**src/rtl/package_settings.sv**
```systemverilog
// Shared settings for the pulse-processing chain: sample widths used by the
// shaper stages and the configuration defaults and state type of the
// peak detector that follows the moving-average smoother.
package package_settings;

  // Width of the smoothed samples produced by the moving-average shaper.
  localparam int SIZE_SHAPER_DATA = 8;

  // Peak detector defaults: timestamp, dead-time counter and lost-pulse
  // counter widths.
  localparam int SIZE_PEAK_TIMESTAMP = 32;
  localparam int SIZE_PEAK_DEAD_TIME = 16;
  localparam int SIZE_PEAK_LOST      = 16;

  // Peak detector control states. IDLE must encode as zero because it is
  // the reset state.
  typedef enum logic [1:0] {
    IDLE   = 2'd0,
    TRACK  = 2'd1,
    REPORT = 2'd2,
    DEAD   = 2'd3
  } peak_state_t;

endpackage

```
**src/rtl/peak_detector.sv**
```systemverilog
// Pulse-height analyser fed by the moving-average smoother. It arms on a
// rising threshold crossing, tracks the pulse maximum, hands the result out
// through a valid/ready handshake, then waits out a programmable dead time.
// Crossings seen while a report is pending or during the dead time are
// counted as lost (saturating).
//
// Build option: define PEAK_DETECTOR_TIMESTAMP_EN to implement the sample
// timestamp counter and report the time of the maximum on peak_time.
// Without it the counter is removed and peak_time is tied to zero.
module peak_detector
  import package_settings::*;
#(
  parameter int DATA_WIDTH = SIZE_SHAPER_DATA,
  parameter int DEAD_WIDTH = SIZE_PEAK_DEAD_TIME,
  parameter int TS_WIDTH   = SIZE_PEAK_TIMESTAMP,
  parameter int LOST_WIDTH = SIZE_PEAK_LOST
) (
  input  logic                  clk,
  input  logic                  reset,
  input  logic [DATA_WIDTH-1:0] input_data,
  input  logic                  input_valid,
  input  logic [DATA_WIDTH-1:0] threshold,
  input  logic [DEAD_WIDTH-1:0] dead_time,
  output logic [DATA_WIDTH-1:0] peak_amplitude,
  output logic [TS_WIDTH-1:0]   peak_time,
  output logic                  peak_valid,
  input  logic                  peak_ready,
  output logic [LOST_WIDTH-1:0] lost_count,
  output logic                  busy
);

  peak_state_t           state_q, state_d;
  logic                  above_q, above_d;
  logic [DATA_WIDTH-1:0] max_q, max_d;
  logic [DEAD_WIDTH-1:0] dead_q, dead_d;
  logic [LOST_WIDTH-1:0] lost_q, lost_d;

  logic above;
  logic rise;
  logic load_max;

  // Invalid cycles carry garbage, so "above" is qualified by input_valid and
  // a rising edge is only judged against the previous valid sample.
  assign above = input_valid && (input_data > threshold);
  assign rise  = above && !above_q;

  // The maximum (and its timestamp) is loaded when a pulse arms and whenever
  // a strictly larger sample arrives while tracking, so ties keep the first.
  assign load_max = ((state_q == IDLE)  && rise) ||
                    ((state_q == TRACK) && above && (input_data > max_q));

  // Next-state logic for the FSM, max tracker, dead-time and lost counters.
  always_comb begin
    state_d = state_q;
    above_d = above_q;
    max_d   = max_q;
    dead_d  = dead_q;
    lost_d  = lost_q;

    if (input_valid) begin
      above_d = above;
    end

    if (load_max) begin
      max_d = input_data;
    end

    case (state_q)
      IDLE: begin
        if (rise) begin
          state_d = TRACK;
        end
      end
      TRACK: begin
        if (input_valid && !above) begin
          state_d = REPORT;
        end
      end
      REPORT: begin
        if (peak_ready) begin
          dead_d  = '0;
          state_d = DEAD;
        end
      end
      DEAD: begin
        if (dead_q == dead_time) begin
          state_d = IDLE;
        end else if (input_valid) begin
          dead_d = dead_q + DEAD_WIDTH'(1);
        end
      end
      default: begin
        state_d = IDLE;
      end
    endcase

    if (rise && ((state_q == REPORT) || (state_q == DEAD)) && (lost_q != '1)) begin
      lost_d = lost_q + LOST_WIDTH'(1);
    end
  end

  // Control and data registers; an asynchronous reset discards any pulse in
  // flight without counting it as lost.
  always_ff @(posedge clk or negedge reset) begin
    if (!reset) begin
      state_q <= IDLE;
      above_q <= 1'b0;
      max_q   <= '0;
      dead_q  <= '0;
      lost_q  <= '0;
    end else begin
      state_q <= state_d;
      above_q <= above_d;
      max_q   <= max_d;
      dead_q  <= dead_d;
      lost_q  <= lost_d;
    end
  end

`ifdef PEAK_DETECTOR_TIMESTAMP_EN
  logic [TS_WIDTH-1:0] ts_q, ts_d;
  logic [TS_WIDTH-1:0] max_ts_q, max_ts_d;

  // Timestamp advances once per valid sample and wraps; the timestamp of the
  // maximum follows the same load condition as the amplitude.
  always_comb begin
    ts_d     = ts_q;
    max_ts_d = max_ts_q;
    if (input_valid) begin
      ts_d = ts_q + TS_WIDTH'(1);
    end
    if (load_max) begin
      max_ts_d = ts_q;
    end
  end

  // Timestamp registers.
  always_ff @(posedge clk or negedge reset) begin
    if (!reset) begin
      ts_q     <= '0;
      max_ts_q <= '0;
    end else begin
      ts_q     <= ts_d;
      max_ts_q <= max_ts_d;
    end
  end

  assign peak_time = max_ts_q;
`else
  assign peak_time = '0;
`endif

  assign peak_amplitude = max_q;
  assign peak_valid     = (state_q == REPORT);
  assign busy           = (state_q != IDLE);
  assign lost_count     = lost_q;

endmodule

```
**config.mk**
```make
export PLATFORM = ihp-sg13g2
export DESIGN_NAME = peak_detector
export DESIGN_NICKNAME = d
export VERILOG_FILES = /design/src/rtl/package_settings.sv /design/src/rtl/peak_detector.sv
export SDC_FILE = /design/constraint.sdc
export NUM_CORES = 1
export LEC_CHECK = 0
export BUFFER_PORTS_ARGS = -buffer_cell sg13g2_buf_1
export CAP_MARGIN = 20
export CORE_ASPECT_RATIO = 1.75
export CORE_UTILIZATION = 35
export DETAILED_ROUTE_END_ITERATION = 12
export SLEW_MARGIN = 5
export SYNTH_ARGS = -nofsm -noshare
export SYNTH_HDL_FRONTEND = slang
export SYNTH_SLANG_ARGS = --single-unit
export TNS_END_PERCENT = 100
```
**constraint.sdc**
```tcl
create_clock -name clk -period 2.3 [get_ports clk]
set_input_delay 0.345 -clock clk [delete_from_list [all_inputs] [get_ports clk]]
set_output_delay 0.345 -clock clk [all_outputs]
set_load 0.05 [all_outputs]
```
==> run_results.csv, run 1 <==
group,metric,value,unit
detailed_routing,route.metal4.wl,105,um
worst_setup_path,r2r_slack,760,ps
outcome,outcome,"finished clean",
detailed_routing,viasPerCell,5.47,
cts,ctsRootBufferMaster,"buf_8",
pwr,leakagePower,526,nW
logic_synthesis,yosysTopAreaCell,"dfrbpq_1",
timing,min_period,1590,ps
logic_synthesis,ys_types,28,
timing,drv_fanout,0,
pwr,peakVddDrop,4.47,mV
logic_synthesis,synth_cells,334,
final_layout,num_antenna_cells,0,
logic_synthesis,yosysWarnings,1,
worst_setup_path,crit_start,"input_data[0]",
floorplanning,fp.coreArea,13900,um2
worst_setup_path,endpoint_kind,"register",
detailed_routing,vias,2298,
floorplanning,rows,41,
floorplanning,dieWidth,125,um
floorplanning,fp.dieH,193,um
worst_setup_path,cp.arrival,1650,ps
worst_setup_path,cp_max_fo,7,
logic_synthesis,synth_top_area_share,42.3,%
timing,period_share,69.3,%
timing,rsz0062_at_grt,"no",
worst_setup_path,rr_endpoint,"dead_q[15]$_DFFE_PN0P_",
worst_setup_path,worstRegToRegCells,6,
timing,fmax,627,MHz
cts,postCtsSetupBuffers,0,
detailed_routing,wl_per_cell,24.5,um
grt,grt_use_total,6.18,%
final_layout,finalNetCount,453,
logic_synthesis,synth_ff_type,"dfrbpq_1",
pwr,power.total,2.73,mW
logic_synthesis,netlist_top_cells_count,"dfrbpq_1, buf_1, xnor2_1, nand2_1, o21ai_1",
grt,grt_pass1_wl,16400,um
cts,clockBufferDepth,2,
cts,clk_latency,170,ps
worst_setup_path,critPathRequiredTime,2350,ps
timing,fin_ws,706,ps
final_layout,drive_gt1_share,3.10,%
timing,setup_viol,0,
detailed_routing,first_pass_iters,4,
logic_synthesis,synthTopCellsByArea,"dfrbpq_1, xnor2_1, buf_1",
timing,hold_viol_final,0,
place,dpl_worst_slack,517,ps
grt,overflow,0,
grt,antenna_found_initial,0,
grt,grt_pass1_vias,2472,
logic_synthesis,seq_area_frac_synth,42.3,%
run,maxCapViolCount,0,
pwr,p_per_area,476,nW/um2
timing,slew_headroom,81.2,%
detailed_routing,ant_nets,0,
logic_synthesis,syn_area,4980,um2
logic_synthesis,avgSynthCellArea,14.9,um2
worst_setup_path,crit_path_start_kind,"input port",
place,portBuffers,61,
timing,skew,2.55,ps
detailed_routing,drt-metal2-wl,5850,um
floorplanning,num_tap_cells,0,
worst_setup_path,crit_path_end,"lost_count[14]$_DFFE_PN0P_",
worst_hold_path,hold_class,"register to register",
cts,cts_hold_buf,0,
floorplanning,num_io_pins,94,
detailed_routing,metal3_length,4340,um
logic_synthesis,yosysMostFrequentCell,"dfrbpq_1",
cts,cts_buffers,9,
detailed_routing,finalWirelength,10300,um
worst_setup_path,worstSetupPathType,"input port to register",
timing,slew_violations,0,
timing,finalSetupTns,0,ps
logic_synthesis,synth-seq-cells,43,
timing,tightest_slew,471,ps
cts,clk_pin_slew_worst_paths,30,ps
detailed_routing,drt_iter0_drc,142,
floorplanning,start_util,35.8,%
place,gp_congestion,0.604,
cts,clock-sinks,43,
final_layout,syn_to_final_growth,15.3,%
worst_setup_path,worstReg2RegStart,"dead_q[0]$_DFFE_PN0P_",
cts,cts.repair.resized,0,
cts,tritoncts,"done",
place,dp_hpwl,8490,um
final_layout,fillerInstances,902,
cts,htree_levels,3,
grt,grt_max_degree,9,
detailed_routing,drc_errors,0,
floorplanning,die_area,24100,um2
final_layout,utilization,41.3,%
==> cell usage in the layout (no fill, tap or decap), types with 4 or more instances in the layout <==
cell type / netlist / routed
nor2_1: 15 / 15
nand4_1: 8 / 8
dfrbpq_1: 43 / 43
nand2b_1: 16 / 16
nor3_1: 16 / 16
a21oi_1: 7 / 7
mux2_1: 12 / 12
and2_1: 4 / 4
buf_8: 0 / 9
tielo: 1 / 32
nor2b_1: 7 / 7
xnor2_1: 29 / 29
xor2_1: 8 / 8
nand3_1: 18 / 18
inv_1: 22 / 27
o21ai_1: 25 / 25
nor4_1: 10 / 10
nand2_1: 26 / 26
buf_1: 40 / 82
a221oi_1: 7 / 7
==> metal layers <==
| layer | GRT usage (%) | part of all wire (%) |
|---|---|---|
| Metal2 | 16.7 | 57 |
| Metal3 | 9.01 | 42 |
| Metal4 | 0 | 1.0 |
| Metal5 | 0 | 0.19 |
==> through the flow <==
stage	area (um2)	hold slack, ps	instances
after global routing	5740	305	420
after CTS	5740	295	420
final	5740	289	420
after global placement	5500	287	406
after floorplan	5210	307	365
after detailed placement	5500	283	406
==> critical path, cell delays in order <==
cell	delay, ps
buf_1	70
nor2b_2	130
o21ai_1	80
a221oi_1	170
o21ai_1	120
buf_1	150
buf_1	150
nor4_1	240
mux2_1	200
==> cell type report <==
cell class                      instances  area (um2)  share of cell area [%]
Clock buffer                            9         212                    3.70
Clock inverter                          5        27.2                   0.474
Inverter                               22         120                    2.09
Multi-Input combinational cell        227        2450                    42.6
Sequential cell                        43        2110                    36.7
Tie cell                               32         232                    4.05
Timing Repair Buffer                   82         595                    10.4
==> registers in the layout, summed over array words and instances (netlist names) <==
register / flops
above_q: 1
state_q: 2
lost_count: 16
dead_q: 16
peak_amplitude: 8
==> power by group <==
group / switching [mW] / internal [mW]
Combinational: 0.535 / 0.271
Clock: 0.198 / 0.294
Sequential: 0.149 / 1.29
==> kinds of logic (layout without fill, tap and decap cells) <==
| kind of cell | after synthesis | in the layout | synth area share, % |
|---|---|---|---|
| AND/OR/NAND/NOR | 134 | 134 | 24.9 |
| buffers and inverters | 63 | 118 | 8.42 |
| AO/OA/AOI/OAI | 44 | 44 | 9.07 |
| flip-flops | 43 | 43 | 42.3 |
| XOR/XNOR | 37 | 37 | 10.8 |
| multiplexers | 12 | 12 | 4.37 |
| other | 1 | 32 | 0.146 |
==> how the worst min path moves through the flow <==
stage          slack, ps                  startpoint  cells past startpoint                         end
4_1_cts              290   lost_count[6]$_DFFE_PN0P_                      1   lost_count[6]$_DFFE_PN0P_
5_1_grt              310  lost_count[10]$_DFFE_PN0P_                      1  lost_count[10]$_DFFE_PN0P_
6_report             290   lost_count[6]$_DFFE_PN0P_                      1   lost_count[6]$_DFFE_PN0P_
2_1_floorplan        310         above_q$_DFFE_PN0P_                      2         above_q$_DFFE_PN0P_
3_3_place_gp         290   lost_count[3]$_DFFE_PN0P_                      1   lost_count[3]$_DFFE_PN0P_
3_5_place_dp         280   lost_count[6]$_DFFE_PN0P_                      1   lost_count[6]$_DFFE_PN0P_
No activity file was read; power rests on OpenSTA's default activity.
==> run 2, diff against run 1 <==
==> constraint.sdc (replaced) <==
create_clock -name clk -period 1.5 [get_ports clk]
set_input_delay 0.225 -clock clk [delete_from_list [all_inputs] [get_ports clk]]
set_output_delay 0.225 -clock clk [all_outputs]
set_load 0.05 [all_outputs]
==> run_results.csv, run 2 (synthesized netlist as in run 1, its figures left out) <==
group,metric,value,unit
detailed_routing,metal3_length,4500,um
floorplanning,start_util,35.8,%
timing,slew_headroom,90.2,%
detailed_routing,route.metal4.wl,300,um
cts,clockBufferDepth,2,
outcome,outcome,"finished clean",
grt,grt_pass1_wl,17300,um
timing,hold_ws,261,ps
worst_setup_path,worst-path-buf-inv,1,
worst_setup_path,critical_path.slowest_cell,"dfrbpq_1",
cts,postCtsSetupBuffers,0,
timing,fmax,735,MHz
worst_setup_path,critPathRequiredTime,1540,ps
timing,slew_violations,0,
detailed_routing,wl_per_cell,25.1,um
grt,antenna_found_initial,0,
timing,setup_viol,0,
detailed_routing,drt_iter0_drc,147,
place,gp_congestion,0.601,
final_layout,num_antenna_cells,0,
pwr,combPwrFrac,30.5,%
timing,min_period,1360,ps
detailed_routing,first_pass_iters,4,
grt,grt_use_total,6.47,%
cts,tritoncts,"done",
grt,overflow,0,
worst_hold_path,hold_class,"input port to register",
cts,clk_latency,170,ps
timing,fin_ws,139,ps
cts,ctsRootBufferMaster,"buf_8",
detailed_routing,drc_errors,0,
worst_setup_path,crit_path_start_kind,"register",
grt,top_usage_layer,"Metal2",
detailed_routing,drt-metal2-wl,6140,um
grt,use_metal4,0.378,%
final_layout,final_common_cell,"buf_1",
pwr,netSwitchingFraction,32.3,%
worst_setup_path,cp_max_fo,7,
place,placed_cell_area,5650,um2
worst_setup_path,worstSetupPathType,"register to register",
final_layout,syn_to_final_growth,18.5,%
floorplanning,die_area,24100,um2
floorplanning,num_io_pins,94,
pwr,switchingPower,1.37,mW
detailed_routing,vias,2478,
grt,grt_max_degree,9,
timing,hold_viol_final,0,
floorplanning,fp.dieH,193,um
cts,htree_levels,3,
worst_setup_path,max_stage_delay,270,ps
grt,globalRoutemetal2Util,17.8,%
grt,grt_pass1_vias,2586,
final_layout,finalNetCount,468,
timing,period_share,90.7,%
worst_setup_path,endpoint_kind,"register",
place,dpl_worst_slack,-3.99,ps
cts,clk_pin_slew_worst_paths,30,ps
timing,tightest_slew,247,ps
grt,grtUsagemetal3,8.94,%
final_layout,final_cell_area,5900,um2
place,portBuffers,61,
worst_setup_path,critPathMostFrequentCell,"xnor2_1",
pwr,clock_power_share,17.8,%
floorplanning,dieWidth,125,um
floorplanning,rows,41,
pwr,leakagePower,522,nW
worst_setup_path,worstPathCellList,"xnor2_1 -> nand4_1 -> nor4_2 -> buf_2 -> nor3_1 -> xnor2_1 -> o21ai_1",
pwr,sequentialPowerShare,51.7,%
timing,finalSetupTns,0,ps
worst_setup_path,cp_top_family,"simple AND/OR/NAND/NOR gates",
final_layout,drive_gt1_share,5.75,%
timing,rsz0062_at_grt,"no",
pwr,p_per_area,719,nW/um2
timing,drv_fanout,0,
cts,cts_buffers,9,
floorplanning,fp.coreArea,13900,um2
pwr,peakVddDrop,7.55,mV
floorplanning,num_tap_cells,0,
detailed_routing,finalWirelength,10900,um
run,maxCapViolCount,0,
final_layout,mostFrequentLayoutCells,"buf_1, dfrbpq_1, tielo",
worst_setup_path,cp.arrival,1400,ps
cts,clock-sinks,43,
detailed_routing,viasPerCell,5.70,
timing,skew,3.87,ps
detailed_routing,ant_nets,0,
place,dp_hpwl,9040,um
pwr,p_int,2.87,mW
[run 2: cell count changes in the layout (fill, tap and decap cells not counted), sizes merged]
cell,before,now
buf,91,106
[run 2: final cells by class]
cell class,instances,area [um2]
Clock buffer,9,212
Clock inverter,5,27.2
Fill cell,879,8010
Inverter,22,120
Multi-Input combinational cell,227,2450
Sequential cell,43,2110
Tie cell,32,232
Timing Repair Buffer,97,749
[run 2: routing by layer]
layer   part of all wire [%]  vias to the layer above
Metal4                   2.7                        0
Metal1                     -                     1312
Metal2                    56                     1107
Metal5                     0                        -
Metal3                    41                       59
[run 2: repair_timing]
action / CTS / global route
endpoints found under the setup margin: 0 / 3
hold buffers: 0 / 0
resized for setup: 0 / 2
[run 2: path summary, 6_finish.rpt]
kind                                       startpoint                       endpoint  slack, ps  cells past startpoint
min in group asynchronous                       reset      lost_count[9]$_DFFE_PN0P_        310                      1
max in group asynchronous                       reset         dead_q[13]$_DFFE_PN0P_        760                      3
max reg2reg                    dead_q[10]$_DFFE_PN0P_         dead_q[10]$_DFFE_PN0P_        140                      7
min                                     input_data[0]  peak_amplitude[0]$_DFFE_PN0P_        260                      2
max                            dead_q[10]$_DFFE_PN0P_         dead_q[10]$_DFFE_PN0P_        140                      7
min reg2reg                lost_count[11]$_DFFE_PN0P_     lost_count[11]$_DFFE_PN0P_        290                      1
[run 2: through the flow]
step,util (%),instances,total power [mW]
3_5_place_dp,40.6,421,3.51
3_3_place_gp,40.6,421,3.47
6_report,42.4,435,4.24
4_1_cts,42.4,435,4.27
5_1_grt,42.4,435,4.46
2_1_floorplan,-,365,3.13
[run 2: power by group through the flow]
stage / combinational [mW] / clock, mW / sequential [mW]
2_1_floorplan: 0.693 / 0 / 2.44
3_3_place_gp: 1.26 / 0 / 2.21
3_5_place_dp: 1.29 / 0 / 2.21
4_1_cts: 1.30 / 0.769 / 2.20
5_1_grt: 1.42 / 0.813 / 2.23
6_report: 1.29 / 0.756 / 2.19
==> run 3, diff against run 2 <==
--- a/config.mk
+++ b/config.mk
@@ -9,6 +9,7 @@
 export CAP_MARGIN = 20
 export CORE_ASPECT_RATIO = 1.75
 export CORE_UTILIZATION = 35
+export CTS_BUF_LIST = sg13g2_buf_16
 export DETAILED_ROUTE_END_ITERATION = 12
 export SLEW_MARGIN = 5
 export SYNTH_ARGS = -nofsm -noshare
==> run_results.csv, run 3 (synthesized netlist as in run 1, its figures left out) <==
group,metric,value,unit
outcome,outcome,"finished clean",
grt,grt_pass1_vias,2569,
cts,clock-sinks,43,
floorplanning,die_area,24100,um2
grt,use_metal4,0.0796,%
cts,clk_latency,160,ps
timing,drv_fanout,0,
floorplanning,rows,41,
worst_setup_path,worstSetupPathType,"register to register",
cts,postCtsSetupBuffers,0,
detailed_routing,drt-metal2-wl,6160,um
final_layout,utilization,43.8,%
worst_setup_path,critPathRequiredTime,1550,ps
detailed_routing,wl_per_cell,25.1,um
cts,ctsRootBufferMaster,"buf_16",
worst_setup_path,crit_path_start_kind,"register",
place,portBuffers,61,
timing,period_share,91.2,%
worst_setup_path,critical_path.slowest_cell,"dfrbpq_1",
timing,slew_headroom,90.2,%
grt,grt_use_total,6.44,%
place,dpl_worst_slack,-3.99,ps
worst_setup_path,cp.arrival,1420,ps
grt,antenna_found_initial,0,
final_layout,drive_gt1_share,5.75,%
timing,rsz0062_at_grt,"no",
place,placed_cell_area,5650,um2
cts,clockBufferDepth,2,
floorplanning,dieWidth,125,um
detailed_routing,metal3_length,4500,um
run,maxCapViolCount,0,
place,dp_cells,421,
final_layout,fillerInstances,863,
place,gp_congestion,0.601,
worst_setup_path,cp_max_fo,5,
detailed_routing,drt_iter0_drc,146,
floorplanning,num_io_pins,94,
pwr,peakVddDrop,5.60,mV
detailed_routing,route.metal4.wl,236,um
final_layout,stdcell_count,435,
pwr,leakagePower,517,nW
timing,skew,4.45,ps
grt,top_usage_layer,"Metal2",
floorplanning,num_tap_cells,0,
cts,cts_buffers,9,
grt,grt_max_degree,9,
timing,hold_viol_final,0,
grt,grtUsagemetal3,8.91,%
timing,slew_violations,0,
cts,htree_levels,3,
floorplanning,start_util,35.8,%
final_layout,syn_to_final_growth,22.4,%
pwr,power.total,4.74,mW
final_layout,num_antenna_cells,0,
floorplanning,fp.dieH,193,um
floorplanning,fp.coreArea,13900,um2
timing,setup_viol,0,
worst_setup_path,endpoint_kind,"register",
timing,min_period,1370,ps
cts,tritoncts,"done",
place,dp_hpwl,9040,um
timing,finalSetupTns,0,ps
timing,tightest_slew,246,ps
detailed_routing,first_pass_iters,4,
worst_setup_path,max_stage_delay,240,ps
final_layout,final_common_cell,"buf_1",
detailed_routing,viasPerCell,5.66,
worst_hold_path,hold_class,"input port to register",
cts,clk_pin_slew_worst_paths,20,ps
final_layout,mostFrequentLayoutCells,"buf_1, dfrbpq_1, tielo",
timing,fmax,731,MHz
worst_setup_path,worstPathCellList,"nand4_1 -> buf_2 -> nor4_2 -> nand2b_1 -> nor4_1 -> mux2_1 -> inv_1",
timing,hold_ws,278,ps
pwr,p_per_area,778,nW/um2
detailed_routing,ant_nets,0,
grt,globalRoutemetal2Util,18.0,%
grt,overflow,0,
final_layout,final_cell_area,6100,um2
timing,fin_ws,131,ps
detailed_routing,finalWirelength,10900,um
grt,grt_pass1_wl,17300,um
detailed_routing,drc_errors,0,
final_layout,finalNetCount,468,
detailed_routing,vias,2460,
[run 3: changes by cell type in the layout (fill, tap and decap cells not counted)]
cell,previous run,this run
buf_16,0,9
buf_8,10,1
[run 3: routing by layer]
| layer | vias up | part of all wire (%) |
|---|---|---|
| Metal1 | 1317 | - |
| Metal4 | 0 | 2.2 |
| Metal2 | 1104 | 57 |
| Metal3 | 39 | 41 |
| Metal5 | - | 0 |
[run 3: report_power, final]
part	total, mW	internal, mW	switching (mW)
registers	2.20	1.98	0.220
logic	1.30	0.445	0.852
clock network	1.25	0.881	0.366
total	4.74	3.30	1.44
[run 3: layout make-up]
| type | instances | area, um2 | share of cell area (%) |
|---|---|---|---|
| Timing Repair Buffer | 97 | 749 | 12.3 |
| Tie cell | 32 | 232 | 3.81 |
| Clock inverter | 5 | 27.2 | 0.446 |
| Inverter | 22 | 120 | 1.96 |
| Sequential cell | 43 | 2110 | 34.5 |
| Multi-Input combinational cell | 227 | 2450 | 40.3 |
| Clock buffer | 9 | 408 | 6.69 |
[run 3: final timing paths]
check	end	cells past startpoint	from	slack [ps]
setup / recovery	dead_q[13]$_DFFE_PN0P_	7	dead_q[2]$_DFFE_PN0P_	130
max in group asynchronous	dead_q[13]$_DFFE_PN0P_	3	reset	750
hold reg to reg	lost_count[11]$_DFFE_PN0P_	1	lost_count[11]$_DFFE_PN0P_	290
min in group asynchronous	lost_count[9]$_DFFE_PN0P_	1	reset	330
hold / removal	peak_amplitude[0]$_DFFE_PN0P_	2	input_data[0]	280
setup reg to reg	dead_q[13]$_DFFE_PN0P_	7	dead_q[2]$_DFFE_PN0P_	130
[run 3: critical path: cells and delay by family, from the launching register on]
family        cells  cell delay, ps
simple gates      4             650
buf+inv           2             160
flops             1             240
mux               1             200
[run 3: timing repair]
action / in CTS / in global routing
setup endpoints to repair: 0 / 3
resized for setup: 0 / 2
hold buffers: 0 / 0
